Note: the PDK is modified. The flow below ran on ASAP7 with modified .lib files, in which the cells' delays, pin capacitances and power were randomly rescaled. The results are therefore not those of the original ASAP7. The other PDK files (.lef, .gds, wire RC) are unchanged.

<file path="src/rtl/ltmr_pkg.sv">
// Shared definitions for the LTMR register family: majority vote helper and default sizes.
package ltmr_pkg;

    localparam int unsigned LTMR_WIDTH = 8;
    localparam int unsigned LTMR_CNT_W = 8;

    function automatic logic maj3(input logic a, input logic b, input logic c);
        return (a & b) | (b & c) | (a & c);
    endfunction

endpackage

</file>
<file path="src/rtl/ltmr_reset_deglitch.sv">
// Reset glitch filter: CDN ORed with a delayed copy of itself, so assertion is delayed
// and release is immediate. The delay element is a CP-sampled flop standing in for DEL3.
module ltmr_reset_deglitch (
    input  logic i_clk,
    input  logic i_cdn,
    output logic o_rst_n
);

    (* dont_touch = "true" *) logic r_cdn_del;

    // Deliberately unreset: it must not follow CDN low without the delay.
    always_ff @(posedge i_clk) begin
        r_cdn_del <= i_cdn;
    end

    assign o_rst_n = i_cdn | r_cdn_del;

endmodule

</file>
<file path="src/rtl/ltmr_scrub_reg_bank.sv">
// Triple-modular-redundant register bank with majority vote, per-cycle scrubbing,
// SEU pulse flag and saturating upset counter.
module ltmr_scrub_reg_bank
    import ltmr_pkg::*;
#(
    parameter int unsigned      WIDTH     = LTMR_WIDTH,
    parameter logic [WIDTH-1:0] RESET_VAL = '0,
    parameter int unsigned      CNT_W     = LTMR_CNT_W
) (
    input  logic             CP,
    input  logic             CDN,
    input  logic [WIDTH-1:0] D,
    input  logic             EN,
    input  logic             CNT_CLR,
    output logic [WIDTH-1:0] Q,
    output logic             SEU_FLAG,
    output logic [CNT_W-1:0] SEU_CNT
);

    logic                                 w_rst_n;
    (* dont_touch = "true" *) logic [WIDTH-1:0] copy_a;
    (* dont_touch = "true" *) logic [WIDTH-1:0] copy_b;
    (* dont_touch = "true" *) logic [WIDTH-1:0] copy_c;
    logic [WIDTH-1:0]                     w_vote;
    logic [WIDTH-1:0]                     w_next;
    logic                                 w_mismatch;
    logic                                 r_seu_flag;
    logic [CNT_W-1:0]                     r_seu_cnt;

    ltmr_reset_deglitch u_rst_dg (
        .i_clk   (CP),
        .i_cdn   (CDN),
        .o_rst_n (w_rst_n)
    );

    for (genvar g = 0; g < WIDTH; g++) begin : g_vote
        assign w_vote[g] = maj3(copy_a[g], copy_b[g], copy_c[g]);
    end

    assign w_mismatch = |((copy_a ^ copy_b) | (copy_b ^ copy_c));
    assign w_next     = EN ? D : w_vote;

    // Separate processes per copy keep the three registers distinct.
    always_ff @(posedge CP or negedge w_rst_n) begin
        if (!w_rst_n) copy_a <= RESET_VAL;
        else          copy_a <= w_next;
    end

    always_ff @(posedge CP or negedge w_rst_n) begin
        if (!w_rst_n) copy_b <= RESET_VAL;
        else          copy_b <= w_next;
    end

    always_ff @(posedge CP or negedge w_rst_n) begin
        if (!w_rst_n) copy_c <= RESET_VAL;
        else          copy_c <= w_next;
    end

    always_ff @(posedge CP or negedge w_rst_n) begin
        if (!w_rst_n) begin
            r_seu_flag <= 1'b0;
            r_seu_cnt  <= '0;
        end else begin
            r_seu_flag <= w_mismatch;
            if (CNT_CLR) begin
                r_seu_cnt <= '0;
            end else if (w_mismatch && (r_seu_cnt != '1)) begin
                r_seu_cnt <= r_seu_cnt + CNT_W'(1);
            end
        end
    end

    assign Q        = w_vote;
    assign SEU_FLAG = r_seu_flag;
    assign SEU_CNT  = r_seu_cnt;

endmodule

</file>
<file path="config.mk">
export PLATFORM = asap7
export DESIGN_NAME = ltmr_scrub_reg_bank
export DESIGN_NICKNAME = d
export VERILOG_FILES = /design/src/rtl/ltmr_pkg.sv /design/src/rtl/ltmr_reset_deglitch.sv /design/src/rtl/ltmr_scrub_reg_bank.sv
export SDC_FILE = /design/constraint.sdc
export NUM_CORES = 1
export LEC_CHECK = 0
export BUFFER_PORTS_ARGS = -buffer_cell BUFx4_ASAP7_75t_R
export CAP_MARGIN = 10
export CORE_UTILIZATION = 45
export CORNER = TC
export DETAILED_ROUTE_END_ITERATION = 10
export PLACE_DENSITY = 0.81
export SETUP_SLACK_MARGIN = 30.0
export SLEW_MARGIN = 20
export SYNTH_ARGS = -nofsm -noshare
export SYNTH_HDL_FRONTEND = slang
export SYNTH_SLANG_ARGS = --single-unit
export TC_NLDM_LIB_FILES = /design/modified/asap7sc7p5t_AO_RVT_TT_nldm_211120.lib /design/modified/asap7sc7p5t_INVBUF_RVT_TT_nldm_220122.lib /design/modified/asap7sc7p5t_OA_RVT_TT_nldm_211120.lib /design/modified/asap7sc7p5t_SIMPLE_RVT_TT_nldm_211120.lib /design/modified/asap7sc7p5t_SEQ_RVT_TT_nldm_220123.lib
</file>
<file path="constraint.sdc">
# times in ps, capacitances in fF
create_clock -name CP -period 140 [get_ports CP]
set_clock_uncertainty 10 [all_clocks]
set_input_delay 14 -clock CP [delete_from_list [all_inputs] [get_ports CP]]
set_output_delay 14 -clock CP [all_outputs]
set_load 1 [all_outputs]
</file>
<file path="asap7_excerpts/config.mk">
# Some lines of asap7/config.mk
# The design's config.mk overrides what is set with ?=.
export DONT_USE_CELLS          = *x1p*_ASAP7* *xp*_ASAP7*
export DONT_USE_CELLS          += SDF* ICG*
export IO_PLACER_H             ?= M4
export IO_PLACER_V             ?= M5
export MIN_ROUTING_LAYER       ?= M2
export MIN_CLK_ROUTING_LAYER   ?= M4
export MAX_ROUTING_LAYER       ?= M7
</file>
<file path="asap7_excerpts/tech.lef">
# Some lines of asap7/lef/asap7_tech_1x_201209.lef
LAYER M1
  TYPE ROUTING ;
  DIRECTION VERTICAL ;
  PITCH 0.036 ;
  WIDTH 0.018 ;
END M1
LAYER M2
  TYPE ROUTING ;
  DIRECTION HORIZONTAL ;
  WIDTH 0.018 ;
  PITCH 0.045 0.036 ;
END M2
LAYER M3
  TYPE ROUTING ;
  DIRECTION VERTICAL ;
  PITCH 0.036 ;
  WIDTH 0.018 ;
END M3
LAYER M4
  TYPE ROUTING ;
  DIRECTION HORIZONTAL ;
  PITCH 0.048 ;
  WIDTH 0.024 ;
END M4
LAYER M5
  TYPE ROUTING ;
  DIRECTION VERTICAL ;
  PITCH 0.048 ;
  WIDTH 0.024 ;
END M5
LAYER M6
  TYPE ROUTING ;
  DIRECTION HORIZONTAL ;
  PITCH 0.064 ;
  WIDTH 0.032 ;
END M6
LAYER M7
  TYPE ROUTING ;
  DIRECTION VERTICAL ;
  PITCH 0.064 ;
  WIDTH 0.032 ;
  TYPE ROUTING ;
  DIRECTION VERTICAL ;
END M7
# Some lines of asap7/lef/asap7sc7p5t_28_R_1x_220121a.lef
SITE asap7sc7p5t
  CLASS CORE ;
  SIZE 0.054 BY 0.270 ;
END asap7sc7p5t
</file>
<file path="asap7_excerpts/setRC.tcl">
# Some lines of asap7/setRC.tcl
# Resistance in kohm and capacitance in fF, per um of wire. Final timing uses extracted values instead.
set_layer_rc -layer M2 -resistance 4.62311E-02 -capacitance 1.84542E-01
set_layer_rc -layer M3 -resistance 3.63251E-02 -capacitance 1.53955E-01
set_layer_rc -layer M4 -resistance 2.03083E-02 -capacitance 1.89434E-01
set_layer_rc -layer M5 -resistance 1.93005E-02 -capacitance 1.71593E-01
set_layer_rc -layer M6 -resistance 1.18619E-02 -capacitance 1.76146E-01
set_layer_rc -layer M7 -resistance 1.25311E-02 -capacitance 1.47030E-01
set_wire_rc -signal -resistance 3.23151E-02 -capacitance 1.73323E-01
set_wire_rc -clock -resistance 5.13971E-02 -capacitance 1.44549E-01
</file>
<file path="asap7_excerpts/modified/cells.lib">
/* Modified .lib (not the original ASAP7 values) */
/* Excerpt of the modified library that the flow read. Cells: for some kinds of gate, the type with
   the most instances after synthesis (run 1). It also covers part of the worst setup path after
   synthesis (run 1). Some of that path's arcs have their delay table, with only the index points
   near the path's slews and loads. Where several tables fit an arc's edges, the slowest sets its
   delay; tables that set no delay on this path are left out. Further tables are examples, with
   their first few index points only. Units and nominal conditions, the same in each file, are given
   once. Everything else is left out. */
/* /design/modified/asap7sc7p5t_AO_RVT_TT_nldm_211120.lib (modified) */
library (asap7sc7p5t_AO_RVT_TT_nldm_211120) {
  delay_model : table_lookup;
  capacitive_load_unit (1,ff);
  leakage_power_unit : "1pW";
  time_unit : "1ps";
  voltage_unit : "1V";
  input_threshold_pct_fall : 50;
  input_threshold_pct_rise : 50;
  nom_voltage : 0.7;
  output_threshold_pct_fall : 50;
  output_threshold_pct_rise : 50;
  slew_lower_threshold_pct_fall : 10;
  slew_lower_threshold_pct_rise : 10;
  slew_upper_threshold_pct_fall : 90;
  slew_upper_threshold_pct_rise : 90;
  lu_table_template (delay_template_7x7_x1) {
    variable_1 : input_net_transition;
    variable_2 : total_output_net_capacitance;
  }
  cell (AO21x1_ASAP7_75t_R) {
    area : 0.08748;
    leakage_power () {
      value : 134.68;
    }
    pin (Y) {
      direction : output;
      function : "(A1 * A2) + (B)";
    }
    pin (A1) {
      direction : input;
      capacitance : 0.783995;
    }
    pin (A2) {
      direction : input;
      capacitance : 0.803728;
    }
    pin (B) {
      direction : input;
      capacitance : 0.804739;
    }
  }
  cell (AO21x2_ASAP7_75t_R) {
    area : 0.10206;
    pin (Y) {
      direction : output;
      function : "(A1 * A2) + (B)";
      timing () {
        related_pin : "B";
        timing_sense : positive_unate;
        timing_type : combinational;
        when : "(!A1 * A2)";
        cell_fall (delay_template_7x7_x1) {
          index_1 ("10, 20");
          index_2 ("1.44, 2.88");
          values ( \
            "30.6239, 34.6293", \
            "33.5678, 37.6007" \
          );
        }
      }
    }
    pin (A1) {
      direction : input;
      capacitance : 0.784438;
    }
    pin (A2) {
      direction : input;
      capacitance : 0.806238;
    }
    pin (B) {
      direction : input;
      capacitance : 0.807149;
    }
  }
}
/* /design/modified/asap7sc7p5t_INVBUF_RVT_TT_nldm_220122.lib (modified) */
library (asap7sc7p5t_INVBUF_RVT_TT_nldm_211120) {
  lu_table_template (delay_template_7x7_x1) {
    variable_1 : input_net_transition;
    variable_2 : total_output_net_capacitance;
  }
  power_lut_template (power_template_7x7_x1) {
    variable_1 : input_transition_time;
    variable_2 : total_output_net_capacitance;
  }
  cell (BUFx12f_ASAP7_75t_R) {
    area : 0.26244;
    leakage_power () {
      value : 974.069;
    }
    pin (Y) {
      direction : output;
      function : "A";
      timing () {
        related_pin : "A";
        timing_sense : positive_unate;
        timing_type : combinational;
        cell_rise (delay_template_7x7_x1) {
          index_1 ("5, 10, 20");
          index_2 ("5.76, 11.52");
          values ( \
            "11.9971, 14.0424", \
            "13.3992, 15.4421", \
            "15.9533, 17.9864" \
          );
        }
      }
    }
    pin (A) {
      direction : input;
      capacitance : 2.27259;
    }
  }
  cell (INVx1_ASAP7_75t_R) {
    area : 0.04374;
    leakage_power () {
      value : 64.4601;
    }
    pin (Y) {
      direction : output;
      function : "!A";
      timing () {
        related_pin : "A";
        timing_sense : negative_unate;
        timing_type : combinational;
        cell_rise (delay_template_7x7_x1) {
          index_1 ("5, 10");
          index_2 ("0.72, 1.44, 2.88");
          values ( \
            "8.91022, 12.6952, 20.0924", \
            "11.2222, 14.9845, 22.3336" \
          );
        }
      }
      internal_power () {
        related_pin : "A";
        rise_power (power_template_7x7_x1) {
          index_1 ("5, 10");
          index_2 ("0.72, 1.44");
          values ( \
            "0.155617, 0.159689", \
            "0.148783, 0.152625" \
          );
        }
      }
    }
    pin (A) {
      direction : input;
      capacitance : 0.644725;
    }
  }
}
/* /design/modified/asap7sc7p5t_OA_RVT_TT_nldm_211120.lib (modified) */
library (asap7sc7p5t_OA_RVT_TT_nldm_211120) {
  lu_table_template (delay_template_7x7_x1) {
    variable_1 : input_net_transition;
    variable_2 : total_output_net_capacitance;
  }
  cell (OA21x2_ASAP7_75t_R) {
    area : 0.10206;
    leakage_power () {
      value : 209.83;
    }
    pin (Y) {
      direction : output;
      function : "(A1 * B) + (A2 * B)";
      timing () {
        related_pin : "A1";
        timing_sense : positive_unate;
        timing_type : combinational;
        cell_rise (delay_template_7x7_x1) {
          index_1 ("5, 10, 20");
          index_2 ("1.44, 2.88, 5.76");
          values ( \
            "18.3004, 21.5, 27.0536", \
            "19.6199, 22.8174, 28.3641", \
            "22.4919, 25.6409, 31.1973" \
          );
        }
      }
    }
    pin (A1) {
      direction : input;
      capacitance : 0.510309;
    }
    pin (A2) {
      direction : input;
      capacitance : 0.5381;
    }
    pin (B) {
      direction : input;
      capacitance : 0.526842;
    }
  }
}
/* /design/modified/asap7sc7p5t_SIMPLE_RVT_TT_nldm_211120.lib (modified) */
library (asap7sc7p5t_SIMPLE_RVT_TT_nldm_211120) {
  lu_table_template (delay_template_7x7_x1) {
    variable_1 : input_net_transition;
    variable_2 : total_output_net_capacitance;
  }
  power_lut_template (power_template_7x7_x1) {
    variable_1 : input_transition_time;
    variable_2 : total_output_net_capacitance;
  }
  cell (NAND2x1_ASAP7_75t_R) {
    area : 0.08748;
    leakage_power () {
      value : 66.6019;
    }
    pin (Y) {
      direction : output;
      function : "(!A) + (!B)";
      timing () {
        related_pin : "A";
        timing_sense : negative_unate;
        timing_type : combinational;
        cell_rise (delay_template_7x7_x1) {
          index_1 ("5, 10, 20");
          index_2 ("0.72, 1.44");
          values ( \
            "7.57528, 9.73915", \
            "8.82752, 11.0624", \
            "11.498, 13.6908" \
          );
        }
      }
    }
    pin (A) {
      direction : input;
      capacitance : 1.28724;
    }
    pin (B) {
      direction : input;
      capacitance : 1.28743;
    }
  }
  cell (NOR2x1_ASAP7_75t_R) {
    area : 0.08748;
    leakage_power () {
      value : 122.274;
    }
    pin (Y) {
      direction : output;
      function : "(!A * !B)";
      internal_power () {
        related_pin : "B";
        rise_power (power_template_7x7_x1) {
          index_1 ("5, 10");
          index_2 ("0.72, 1.44, 2.88");
          values ( \
            "0.218958, 0.223249, 0.226332", \
            "0.212016, 0.218619, 0.220451" \
          );
        }
      }
    }
    pin (A) {
      direction : input;
      capacitance : 1.02139;
    }
    pin (B) {
      direction : input;
      capacitance : 1.03752;
    }
  }
  cell (NOR2x2_ASAP7_75t_R) {
    area : 0.1458;
    pin (Y) {
      direction : output;
      function : "(!A * !B)";
      timing () {
        related_pin : "A";
        timing_sense : negative_unate;
        timing_type : combinational;
        cell_fall (delay_template_7x7_x1) {
          index_1 ("10, 20, 40");
          index_2 ("1.44, 2.88");
          values ( \
            "8.04473, 9.93754", \
            "10.4616, 12.648", \
            "13.9008, 16.8709" \
          );
        }
      }
    }
    pin (A) {
      direction : input;
      capacitance : 1.96941;
    }
    pin (B) {
      direction : input;
      capacitance : 2.09185;
    }
  }
  cell (TIEHIx1_ASAP7_75t_R) {
    area : 0.04374;
    leakage_power () {
      value : 0.920675;
    }
    pin (H) {
      direction : output;
      function : "1";
    }
  }
}
/* /design/modified/asap7sc7p5t_SEQ_RVT_TT_nldm_220123.lib (modified) */
library (asap7sc7p5t_SEQ_RVT_TT_nldm_220123) {
  lu_table_template (delay_template_7x7) {
    variable_1 : input_net_transition;
    variable_2 : total_output_net_capacitance;
  }
  power_lut_template (passive_power_template_7x1) {
    variable_1 : input_transition_time;
  }
  cell (DFFASRHQNx1_ASAP7_75t_R) {
    area : 0.37908;
    leakage_power () {
      value : 424.176;
    }
    pin (QN) {
      direction : output;
      function : "IQN";
      timing () {
        related_pin : "CLK";
        timing_sense : non_unate;
        timing_type : rising_edge;
        cell_rise (delay_template_7x7) {
          index_1 ("5, 10");
          index_2 ("1.44, 2.88");
          values ( \
            "50.8253, 58.5014", \
            "52.376, 60.0574" \
          );
        }
      }
    }
    pin (CLK) {
      direction : input;
      capacitance : 0.462899;
      internal_power () {
        when : "(!D * !RESETN * !SETN * !QN)";
        rise_power (passive_power_template_7x1) {
          index_1 ("5, 10");
          values ( \
            "0.267014, 0.264108" \
          );
        }
      }
    }
    pin (D) {
      direction : input;
      capacitance : 0.561679;
    }
    pin (RESETN) {
      direction : input;
      capacitance : 0.73979;
    }
    pin (SETN) {
      direction : input;
      capacitance : 1.07945;
    }
    ff (IQN,IQNN) {
      clear : "!SETN";
      clocked_on : "CLK";
      next_state : "!D";
      preset : "!RESETN";
    }
  }
}
</file>
Results with the modified .lib:
Yosys cells after proc, flatten, opt, wreduce, memory -nomap -nowiden --
Cells that the tools add are included.
Storage, ports and cells: bits in registers 18, input port bits 12, output and inout bits 17, word-level logic and storage cells 15
Operators by class: $add $sub $neg 1, eq/ne operators 1, muxes and demuxes 3, bitwise operators 3, reduce and logical (&&, ||, !) cells 3
Operators by type and width (count):
- 8-bit 2-to-1 mux | 3
- 8-bit by 1-bit adder with 8-bit output (second input constant) | 1
- 8-bit != test (second input constant) | 1
- 8-bit bitwise OR | 1
- 8-bit OR reduction | 1
- 8-bit XOR | 1
- 2-bit nonzero test | 1
- 1-bit logical AND | 1
- 1-bit bitwise OR | 1

Longest topological paths before layout --
Gate-level depths: netlist (run 1).
word-level depth 6, mapped depth 4, mapped depth without buffers 3

Modules after synthesis --
A second synthesis (run 1) with hierarchy kept.
Second synthesis, totals: cells, all modules 65, area total of the unflattened synthesis 10.206 um^2
Modules (own cells, without submodules):
- ltmr_scrub_reg_bank | instances 1, cells an instance 62, area each 9.769 um^2, sequential area each 6.065 um^2
- ltmr_reset_deglitch | instances 1, cells an instance 3, area each 0.437 um^2, sequential area each 0.292 um^2

Worst setup path after synthesis (run 1) --
OpenSTA, ideal clock, no wires.
kind reg2reg, start register, netlist name copy_c[3], end register copy_c[3], setup time 7.9 ps, data arrival time 95.0 ps, data required time 122.1 ps, slack 27.1 ps, stages on the path, launching flop included 3, path buffers 0, period minus slack after synthesis 112.9 ps, cells stage by stage DFFASRHQNx1 -> NOR2x2 -> AO21x2
RTL lines:
- end signal: assignment | line ltmr_scrub_reg_bank.sv:56 | else copy_c <= w_next;
- end: declaration | line ltmr_scrub_reg_bank.sv:23 | (* dont_touch = "true" *) logic [WIDTH-1:0] copy_c;

Worst setup path after layout (run 1) --
start register copy_c[2], end output port Q[2]
RTL lines:
- end: declaration | line ltmr_scrub_reg_bank.sv:15 | output logic [WIDTH-1:0] Q,
No word-level cell between the ends.

The excerpt's cells in the synthesized netlist (run 1) --
Instances and area:
- INVx1 | count 18, area of all instances 0.787 um^2
- DFFASRHQNx1 | count 16, area of all instances 6.065 um^2
- NOR2x1 | count 14, area of all instances 1.225 um^2
- AO21x1 | count 6, area of all instances 0.525 um^2
- BUFx12f | count 2, area of all instances 0.525 um^2
- NAND2x1 | count 2, area of all instances 0.175 um^2
- NOR2x2 | count 1, area of all instances 0.146 um^2
- AO21x2 | count 1, area of all instances 0.102 um^2
- OA21x2 | count 1, area of all instances 0.102 um^2
- TIEHIx1 | count 1, area of all instances 0.044 um^2
- types not in the excerpt (3) | count 4, area of all instances 0.481 um^2
- total | count 66, area of all instances 10.177 um^2

Cell delays on the worst setup path before layout (run 1) --
OpenSTA, ideal clock, no wires.
Launch: kind reg2reg, launch clock arrival 0.0 ps
Arcs:
- DFFASRHQNx1 | pins CLK to QN, transitions rise to rise, slew at the input 0.0 ps, fanout 2, load 2.54 fF, arc delay 55.2 ps
- NOR2x2 | pins A to Y, transitions rise to fall, slew at the input 32.7 ps, fanout 1, load 0.81 fF, arc delay 11.5 ps
- AO21x2 | pins B to Y, transitions fall to fall, slew at the input 10.7 ps, fanout 1, load 0.56 fF, arc delay 28.4 ps
At the end point: data arrival time 95.0 ps, data required time 122.1 ps, slack 27.1 ps

Results with the modified .lib:
==> summary.md, run 1 <==
| Metric | Value |
|---|---|
| Layout cell share with drive strength beyond 1 | `between 50% and 60%` |
| Routed wl M3 | `100 µm` |
| Final setup fails | `16` |
| Cell Count, Final, Fillers Out | `176` |
| Failing checks | `negative setup slack` |
| CP arrival | `128 ps` |
| Inserted Clock Buffers | `3` |
| Routed length per instance | `1.07 µm` |
| Post-route clock period utilization | `109%` |
| Avg Inst Size Synth | `0.154 µm²` |
| RePlAce Congestion | `roughly 0.47` |
| M2 WL | `59 µm` |
| # IOs | `29` |
| Yosys reg bits | `17` |
| Nets | `155` |
| # port buffers | `27` |
| Mapped Cells | `66` |
| Area grow syn2layout | `75.2%` |
| Leak | `20.3 nW` |
| Netlist cell types | `13` |
| Gr usage total | `under 10%` |
| Area of the mapped netlist | `10.2 µm²` |
| Fin crit period | `152 ps` |
| RSZ-0062 raised after global routing | `yes` |
| Yosys Warn Count | `17` |
| Starting Density | `47.2%` |
| First-pass GRT wire length | `approximately 300 µm` |
| Diodes inserted | `0` |
| CP required | `116 ps` |
| Peak VDD IR | `6.97 mV` |
| DR vias | `757` |
| Final Max Slew Viols | `0` |
| Die Area | `45.6 µm²` |
| Max clock buf depth | `2` |
| Setup_tns | `-136 ps` |
| Core Area | `21.6 µm²` |
| CTS root buf | `BUFx2` |
| Row Count | `17` |
| DRC Markers | `0` |
| WL final | `approximately 190 µm` |
| Crit. End Element | `output port` |
| Seq/Total Area, Yosys | `62.5%` |
| Max-Cap Viols | `0` |
| Vias in the first global route | `around 750` |
| Slowest stage delay, CP | `roughly 60 ps` |
| Status | `finished, violations left` |
| Clock sink total | `17` |
| Pin count of the biggest net entering global routing | `17` |
| Slowest stage cell, crit path | `DFFASRHQNx1` |
| Vias per inst | `approximately 4.3` |
| Routed wl M4 | `approximately 12 µm` |
| Hold/Removal Path Class | `in2reg` |
| Pre-antenna DRT Iters | `3` |
| Grt ovf | `0` |
| Power Dens Cells | `14,800 mW/mm²` |
| Critical Path, Cell by Cell | `INVx1 > BUFx5` |
| Die W | `6.76 µm` |
| Antenna-violating nets left | `0` |
| Post-route core utilization | `82.7%` |
| CTS tree | `built` |
| Measured slew at the worst slew-check pin | `99.3 ps` |
| Setup CP Type | `reg2out` |
| Die height | `between 6 and 7 µm` |
| Slew HR | `approximately 69%` |
| Worst-path clk slew | `23 ps` |
| Post-DP HPWL | `125 µm` |
| CTS HTree Levels | `1` |
| Final setup margin | `-12.4 ps` |
| Crit-path max FO | `2` |
| Clock Latency Late Sink | `33 ps` |
| Final hold vios | `0` |
| Crit start category | `flop` |
| Post-Place Cells | `between 100 and 150` |
| Detailed Route Iter0 Violations | `14` |
| Max frequency | `6.56 GHz` |
==> power by group <==
| part | switching, W | total (W) | leakage [nW] | internal [W] |
|---|---|---|---|---|
| logic | 0.0000271 | 0.0000748 | 15.6 | 0.0000476 |
| registers | 0.00000371 | 0.000111 | 4.29 | 0.000107 |
| clock network | 0.0000425 | 0.0000791 | 0.325 | 0.0000366 |
==> cells by family after synthesis <==
kind of cell           synth area share (%)
AOI/OAI and AO/OA                      7.16
buffers and inverters                  14.3
DFF                                    62.5
other                                 0.860
and+or+nand+nor                        15.2
==> state kept, by name (all words and copies together), names as in the netlist <==
signal,cells
u_rst_dg.r_cdn_del,1
copy_c,8
SEU_CNT,8
==> cells in the final DEF (no fill, tap or decap) <==
cell type,synthesis,final
BUFx6f,0,5
TIELOx1,1,1
AO21x1,6,6
NOR2x1,14,9
AO21x2,1,1
TIEHIx1,1,16
INVx2,0,1
BUFx4f,0,1
OA21x2,1,1
DFFHQNx1,1,1
BUFx2,2,16
BUFx4,0,11
BUFx3,0,17
NOR2x2,1,6
DFFASRHQNx1,16,16
NAND2x1,2,2
BUFx5,0,15
INVx1,18,17
==> synthesized netlist by cell type <==
cell          n  share of area (%)
BUFx2         2                1.4
NOR2x1       14                 12
NOR2x2        1                1.4
AO21x1        6                5.2
DFFHQNx1      1                2.9
TIELOx1       1               0.43
INVx1        18                7.7
TIEHIx1       1               0.43
DFFASRHQNx1  16                 60
OA21x2        1                1.0
NAND2x1       2                1.7
BUFx12f       2                5.2
AO21x2        1                1.0
==> per-layer routing <==
metal	share of wire [%]	global-route usage, %	vias to the layer above
M7	0	0	-
M6	0	0	0
M5	8.0	3.65	0
M4	6.4	1.73	19
M3	53	10.4	37
M2	31	10.5	385
M1	-	-	316
==> cell type report <==
| class | instances | area (µm²) |
|---|---|---|
| repair buffers | 61 | 6.08 |
| well taps | 34 | 0.991 |
| multi-input cells | 25 | 2.57 |
| clock buffers | 4 | 0.292 |
| tie cells | 17 | 0.744 |
| flip-flops and latches | 17 | 6.36 |
| fillers | 97 | 3.73 |
| inverters | 18 | 0.802 |
==> final timing paths <==
| kind | startpoint | to | slack, ps | cells after the start |
|---|---|---|---|---|
| worst max-delay path | copy_c[2] | Q[2] | -12 | 2 |
| worst min-delay path | EN | copy_c[4] | 3 | 3 |
| worst max register to register | copy_c[2] | copy_c[2] | 2 | 4 |
| worst min register to register | u_rst_dg.r_cdn_del | copy_c[5] | 45 | 1 |
| max in group asynchronous | u_rst_dg.r_cdn_del | SEU_CNT[4] | 48 | 1 |
| min in group asynchronous | CDN | SEU_CNT[3] | 25 | 5 |
==> per-stage QoR <==
step	total power, W	area [µm²]	hold slack, ps	setup slack, ps
global placement	0.000162	13.9	13.5	20.1
floorplan	0.000144	10.8	-5.55	27.1
CTS	0.000258	16.6	0.299	-11.3
detailed placement	0.000163	13.9	13.6	16.7
finish	0.000265	17.8	2.53	-12.4
global route	0.000272	17.8	3.83	-15.8
==> critical path, delay by kind of cell (launching register included) <==
family   cells  cell delay [ps]
buf+inv      2               36
flops        1               59
==> repair_timing <==
item,in CTS,in global routing
gates resized for setup,31,10
hold endpoints to repair,16,1
setup endpoints to repair,24,24
setup buffers,15,7
hold buffers,11,1
pin swaps,0,0
Note: power is estimated with default switching activity, not from simulation.
==> inputs of run 2 (changes only) <==
Settings changed: ABC_AREA set to 1.
Results with the modified .lib:
==> summary.md, run 2 <==
| Metric | Value |
|---|---|
| Status | `finished, violations left` |
| Failing checks | `negative setup slack` |
| Layout cell share with drive strength beyond 1 | `49.7%` |
| Die W | `6.81 µm` |
| Worst reg2reg startpoint | `copy_c[3]` |
| Post-place setup slack | `about 25 ps` |
| Most frequent cell after synthesis | `INVx1` |
| Gr usage total | `5.52%` |
| Final Max Slew Viols | `0` |
| Post-DP HPWL | `126 µm` |
| Detailed Route Iter0 Violations | `19` |
| RePlAce Congestion | `about 0.49` |
| Starting Density | `47.7%` |
| Row Count | `17` |
| Worst-path clk slew | `approximately 24 ps` |
| Fill cells | `102` |
| Max frequency | `6.53 GHz` |
| Pin count of the biggest net entering global routing | `17` |
| DRC Markers | `0` |
| Hold Path Depth | `3` |
| Crit. End Element | `output port` |
| Inserted Clock Buffers | `3` |
| Grt ovf | `0` |
| Most frequent cells in the layout | `BUFx2 (25), INVx1 (17), DFFASRHQNx1 (16), TIEHIx1 (16), BUFx5 (16)` |
| Post-route clock period utilization | `109%` |
| Area grow syn2layout | `73.1%` |
| Fin crit period | `153 ps` |
| Reg-to-Reg End | `copy_c[3]` |
| # port buffers | `27` |
| Measured slew at the worst slew-check pin | `~98 ps` |
| # IOs | `29` |
| Leak | `around 19 nW` |
| Max-Cap Viols | `0` |
| Crit-path max FO | `2` |
| Ranking of synthesized cells by area | `DFFASRHQNx1 (58%), OAI21x1 (9.0%), INVx1 (7.2%)` |
| Antenna-violating nets left | `0` |
| Final setup fails | `16` |
| Peak VDD IR | `approximately 7.3 mV` |
| Pre-antenna DRT Iters | `2` |
| Setup_tns | `-156 ps` |
| CP required | `116 ps` |
| CTS tree | `built` |
| CTS HTree Levels | `1` |
| Mapped Cells | `65` |
| WL final | `194 µm` |
| Vias in the first global route | `between 700 and 800` |
| Yosys Warn Count | `17` |
| Final setup margin | `-13.2 ps` |
| Core Area | `21.8 µm²` |
| Netlist cell types | `11` |
| Hold/Removal Path Class | `in2reg` |
| Post-synth top area share | `58.3%` |
| Nets | `160` |
| R2R Setup Slk | `roughly 19 ps` |
| RSZ-0062 raised after global routing | `yes` |
| Main synth FF type | `DFFASRHQNx1` |
| Slew HR | `69.2%` |
| Vias per inst | `between 4 and 5` |
| Leading cell types by count after synthesis | `INVx1 (17), DFFASRHQNx1 (16), NOR2x1 (8), OAI21x1 (8), NAND2x1 (7)` |
| Avg Inst Size Synth | `0.160 µm²` |
| Clock Latency Late Sink | `34 ps` |
| R2R depth | `3` |
| Routed length per instance | `between 1 and 1.5 µm` |
| Die Area | `46.3 µm²` |
| CTS root buf | `BUFx2` |
| Max clock buf depth | `2` |
| Ys async rst share | `94.1%` |
| Largest area contributor in the netlist | `DFFASRHQNx1` |
| Die height | `about 7 µm` |
| Power Dens Cells | `around 15,000 mW/mm²` |
| Hold wc startpoint | `EN` |
| Clock sink total | `17` |
| CP arrival | `129 ps` |
| WHS Endpoint | `copy_c[1]` |
| Commonest non-fill, non-tap cell in the layout | `BUFx2` |
| Crit start category | `flop` |
| Seq/Total Area, Yosys | `61.2%` |
| Diodes inserted | `0` |
| DR vias | `775` |
| Final hold vios | `0` |
| Yosys reg bits | `17` |
| First-pass GRT wire length | `310 µm` |
| Area of the mapped netlist | `10.4 µm²` |
| Setup CP Type | `reg2out` |
## run 2: changes by cell type in the layout (fill, tap and decap cells not counted), moves of 2 or more
cell     change
OAI21x1      +8
NAND2x2      +2
NOR2x2       -6
BUFx6f       -2
BUFx2        +9
NAND2x1      +5
AO21x1       -6
BUFx3        -2
## run 2: layer usage
layer	GRT usage [%]	wire, µm	vias up
M1	-	-	326
M2	9.96	57	388
M3	11.5	106	41
M4	1.81	16	20
M5	3.90	14	0
M6	0	0	0
M7	0	0	-
## run 2: what timing repair did
item                                    4_1_cts  5_1_grt
endpoints found under the setup margin       16       24
gates resized for setup                      32        3
hold buffers                                 22        0
setup buffers                                15        3
hold endpoints to repair                     17        0
## run 2: final cells by class
class / instances / area [µm²] / area share, %
clock buffers: 3 / 0.219 / 1.22
clock inverters: 1 / 0.0583 / 0.324
inverters: 17 / 0.744 / 4.13
multi-input cells: 25 / 2.54 / 14.1
flip-flops and latches: 17 / 6.36 / 35.3
well taps: 34 / 0.991 / 5.51
tie cells: 17 / 0.744 / 4.13
repair buffers: 67 / 6.34 / 35.3
## run 2: kinds of logic (layout without fill, tap and decap cells)
kind of cell,after synthesis,count (layout),synth area share [%]
other,2,17,0.842
AO/OA/AOI/OAI,8,8,8.98
flip-flops,17,17,61.2
AND/OR/NAND/NOR,17,17,15.4
buffers and inverters,21,88,13.6
## run 2: worst max-delay path by stage
stage,start,to,depth (start not counted)
floorplan,copy_c[0],copy_c[0],1
global placement,copy_c[5],Q[5],2
detailed placement,SEU_CNT[3],SEU_CNT[3],2
CTS,SEU_CNT[5],SEU_CNT[5],2
global route,copy_c[7],Q[7],2
finish,copy_c[7],Q[7],2
## run 2: critical path, stage by stage, from the launching register on
cell	delay (ps)
DFFASRHQNx1	59
INVx1	17
BUFx5	19
## run 2: metrics by stage
stage / utilization, % / hold WS (ps) / power [W] / instances / area (µm²)
2_1_floorplan: - / -5.55 / 0.000142 / 80 / 11.1
3_3_place_gp: 64.8 / 13.5 / 0.000162 / 137 / 14.1
3_5_place_dp: 64.8 / 13.6 / 0.000163 / 137 / 14.1
4_1_cts: 80.5 / 5.72 / 0.000262 / 178 / 17.6
5_1_grt: 82.5 / 5.41 / 0.000275 / 181 / 18.0
6_report: 82.5 / 7.21 / 0.000265 / 181 / 18.0
## run 2: power by group
group | switching [W] | internal [W]
combinational | 0.0000286 | 0.0000518
sequential | 0.00000385 | 0.000106
clock | 0.0000444 | 0.0000302
==> inputs of run 3 (changes only) <==
Settings changed: CTS_BUF_LIST set to BUFx8_ASAP7_75t_R.
Results with the modified .lib:
==> summary.md, run 3 (synthesis gave the netlist of run 2 again) <==
| Metric | Value |
|---|---|
| M2 WL | `56 µm` |
| Most frequent cells in the layout | `INVx1 (17), DFFASRHQNx1 (16), TIEHIx1 (16), BUFx5 (16), BUFx3 (16)` |
| Multi-input gate area | `around 2.5 µm²` |
| WHS Endpoint | `copy_c[3]` |
| Final hold vios | `0` |
| RSZ-0062 raised after global routing | `yes` |
| Max-Cap Viols | `0` |
| Setup CP Type | `reg2out` |
| Area grow syn2layout | `70.5%` |
| Vias per inst | `between 4 and 5` |
| Slowest stage delay, CP | `around 56 ps` |
| Pin count of the biggest net entering global routing | `17` |
| Die height | `about 6.8 µm` |
| Slew HR | `69.6%` |
| Peak VDD IR | `between 10 and 15 mV` |
| Crit. End Element | `output port` |
| First-pass GRT wire length | `308 µm` |
| R2R depth | `3` |
| Max frequency | `6.71 GHz` |
| Routed wl M3 | `91 µm` |
| Grt ovf | `0` |
| Antenna-violating nets left | `0` |
| Vias in the first global route | `around 800` |
| Status | `finished, violations left` |
| Hold/Removal Path Class | `in2reg` |
| Power Dens Cells | `~18,000 mW/mm²` |
| WL final | `181 µm` |
| Layout cell share with drive strength beyond 1 | `a little under half` |
| Reg-to-Reg End | `copy_c[0]` |
| Clock Latency Late Sink | `34 ps` |
| Commonest non-fill, non-tap cell in the layout | `INVx1` |
| Worst-path clk slew | `approximately 11 ps` |
| Inserted Clock Buffers | `3` |
| Pre-antenna DRT Iters | `2` |
| Crit-path max FO | `2` |
| Diodes inserted | `0` |
| Critical Path, Cell by Cell | `INVx1 > BUFx5` |
| Nets | `152` |
| Leak | `approximately 19 nW` |
| Gate power share | `roughly 23%` |
| Final Max Slew Viols | `0` |
| Setup_tns | `-94.6 ps` |
| R2R Setup Slk | `~20 ps` |
| Post-route clock period utilization | `106%` |
| CTS root buf | `BUFx8` |
| DR vias | `between 700 and 800` |
| Gr usage total | `under 10%` |
| Routed wl M4 | `16 µm` |
| Max clock buf depth | `2` |
| Routed length per instance | `around 1.0 µm` |
| Seq pwr share | `34.1%` |
| Fill cells | `a little over 100` |
| P_sw | `0.0000779 W` |
| Final setup margin | `-8.98 ps` |
| Die W | `6.81 µm` |
| Die Area | `46.3 µm²` |
| Area after DPL | `14.1 µm²` |
| Fin crit period | `149 ps` |
| Clock share of power | `43.0%` |
| CP required | `approximately 120 ps` |
| Internal power | `0.000249 W` |
| Hold Path Depth | `4` |
| Starting Density | `47.7%` |
| # port buffers | `27` |
| Switching Fraction | `23.8%` |
| CTS HTree Levels | `1` |
| Failing checks | `negative setup slack` |
| Row Count | `17` |
| Post-DP HPWL | `126 µm` |
| Crit start category | `flop` |
| Slowest stage cell, crit path | `DFFASRHQNx1` |
| Clock sink total | `17` |
| # IOs | `29` |
| Core Area | `between 20 and 25 µm²` |
| Hold wc startpoint | `D[3]` |
| Detailed Route Iter0 Violations | `2` |
| DRC Markers | `0` |
| CP arrival | `125 ps` |
| Reg area | `6.36 µm²` |
| Final Cell Area | `17.7 µm²` |
| RePlAce Congestion | `0.485` |
| Final setup fails | `16` |
| CTS tree | `built` |
| Measured slew at the worst slew-check pin | `a little under 100 ps` |
| Worst reg2reg startpoint | `copy_c[0]` |
==> run 3: stage by stage <==
stage	power, W	hold slack [ps]	std cells	util, %	worst slack [ps]
final	0.000327	1.07	173	81.3	-8.98
after global placement	0.000162	13.5	137	64.8	25.8
after global routing	0.000337	1.75	173	81.3	-12.5
after detailed placement	0.000163	13.6	137	64.8	24.6
after CTS	0.000324	0.919	169	78.9	-9.85
after floorplan	0.000142	-5.55	80	-	42.8
==> run 3: repair_timing <==
action,4_1_cts,5_1_grt
hold endpoints to repair,17,0
setup buffers,15,4
endpoints found under the setup margin,16,18
hold buffers,13,0
pin swaps,0,0
resized for setup,32,3
==> run 3: layer usage <==
metal  up-vias  global-route usage (%)  part of all wire [%]
M2         369                    9.96                    31
M5           0                    4.68                   8.8
M3          44                    11.6                    50
M6           0                       0                     0
M4          20                    1.33                   8.8
M7           -                       0                     0
M1         310                       -                     -
==> run 3: worst max path at each step <==
| stage | depth (start not counted) | slack, ps | startpoint | end |
|---|---|---|---|---|
| 2_1_floorplan | 1 | 43 | copy_c[0] | copy_c[0] |
| 3_3_place_gp | 2 | 26 | copy_c[5] | Q[5] |
| 3_5_place_dp | 2 | 25 | SEU_CNT[3] | SEU_CNT[3] |
| 4_1_cts | 2 | -10 | SEU_CNT[5] | SEU_CNT[5] |
| 5_1_grt | 2 | -13 | SEU_CNT[5] | SEU_CNT[5] |
| 6_report | 2 | -9 | SEU_CNT[5] | SEU_CNT[5] |
==> run 3: power by group through the flow <==
stage / sequential [W] / clock, W / combinational (W)
2_1_floorplan: 0.000114 / 0 / 0.0000285
3_3_place_gp: 0.000114 / 0 / 0.0000477
3_5_place_dp: 0.000114 / 0 / 0.0000480
4_1_cts: 0.000111 / 0.000143 / 0.0000702
5_1_grt: 0.000112 / 0.000147 / 0.0000782
6_report: 0.000111 / 0.000140 / 0.0000750
==> run 3: area by class of cell <==
| class | count | share of cell area [%] |
|---|---|---|
| Timing Repair Buffer | 59 | 32.6 |
| Multi-Input combinational cell | 25 | 14.3 |
| Tie cell | 17 | 4.19 |
| Sequential cell | 17 | 35.9 |
| Tap cell | 34 | 5.59 |
| Inverter | 17 | 4.19 |
| Clock buffer | 3 | 2.96 |
| Clock inverter | 1 | 0.329 |
==> run 3: worst max-delay path: cells and delay by family (launching register included) <==
family,cells,cell delay (ps)
buf+inv,2,35
flops,1,56
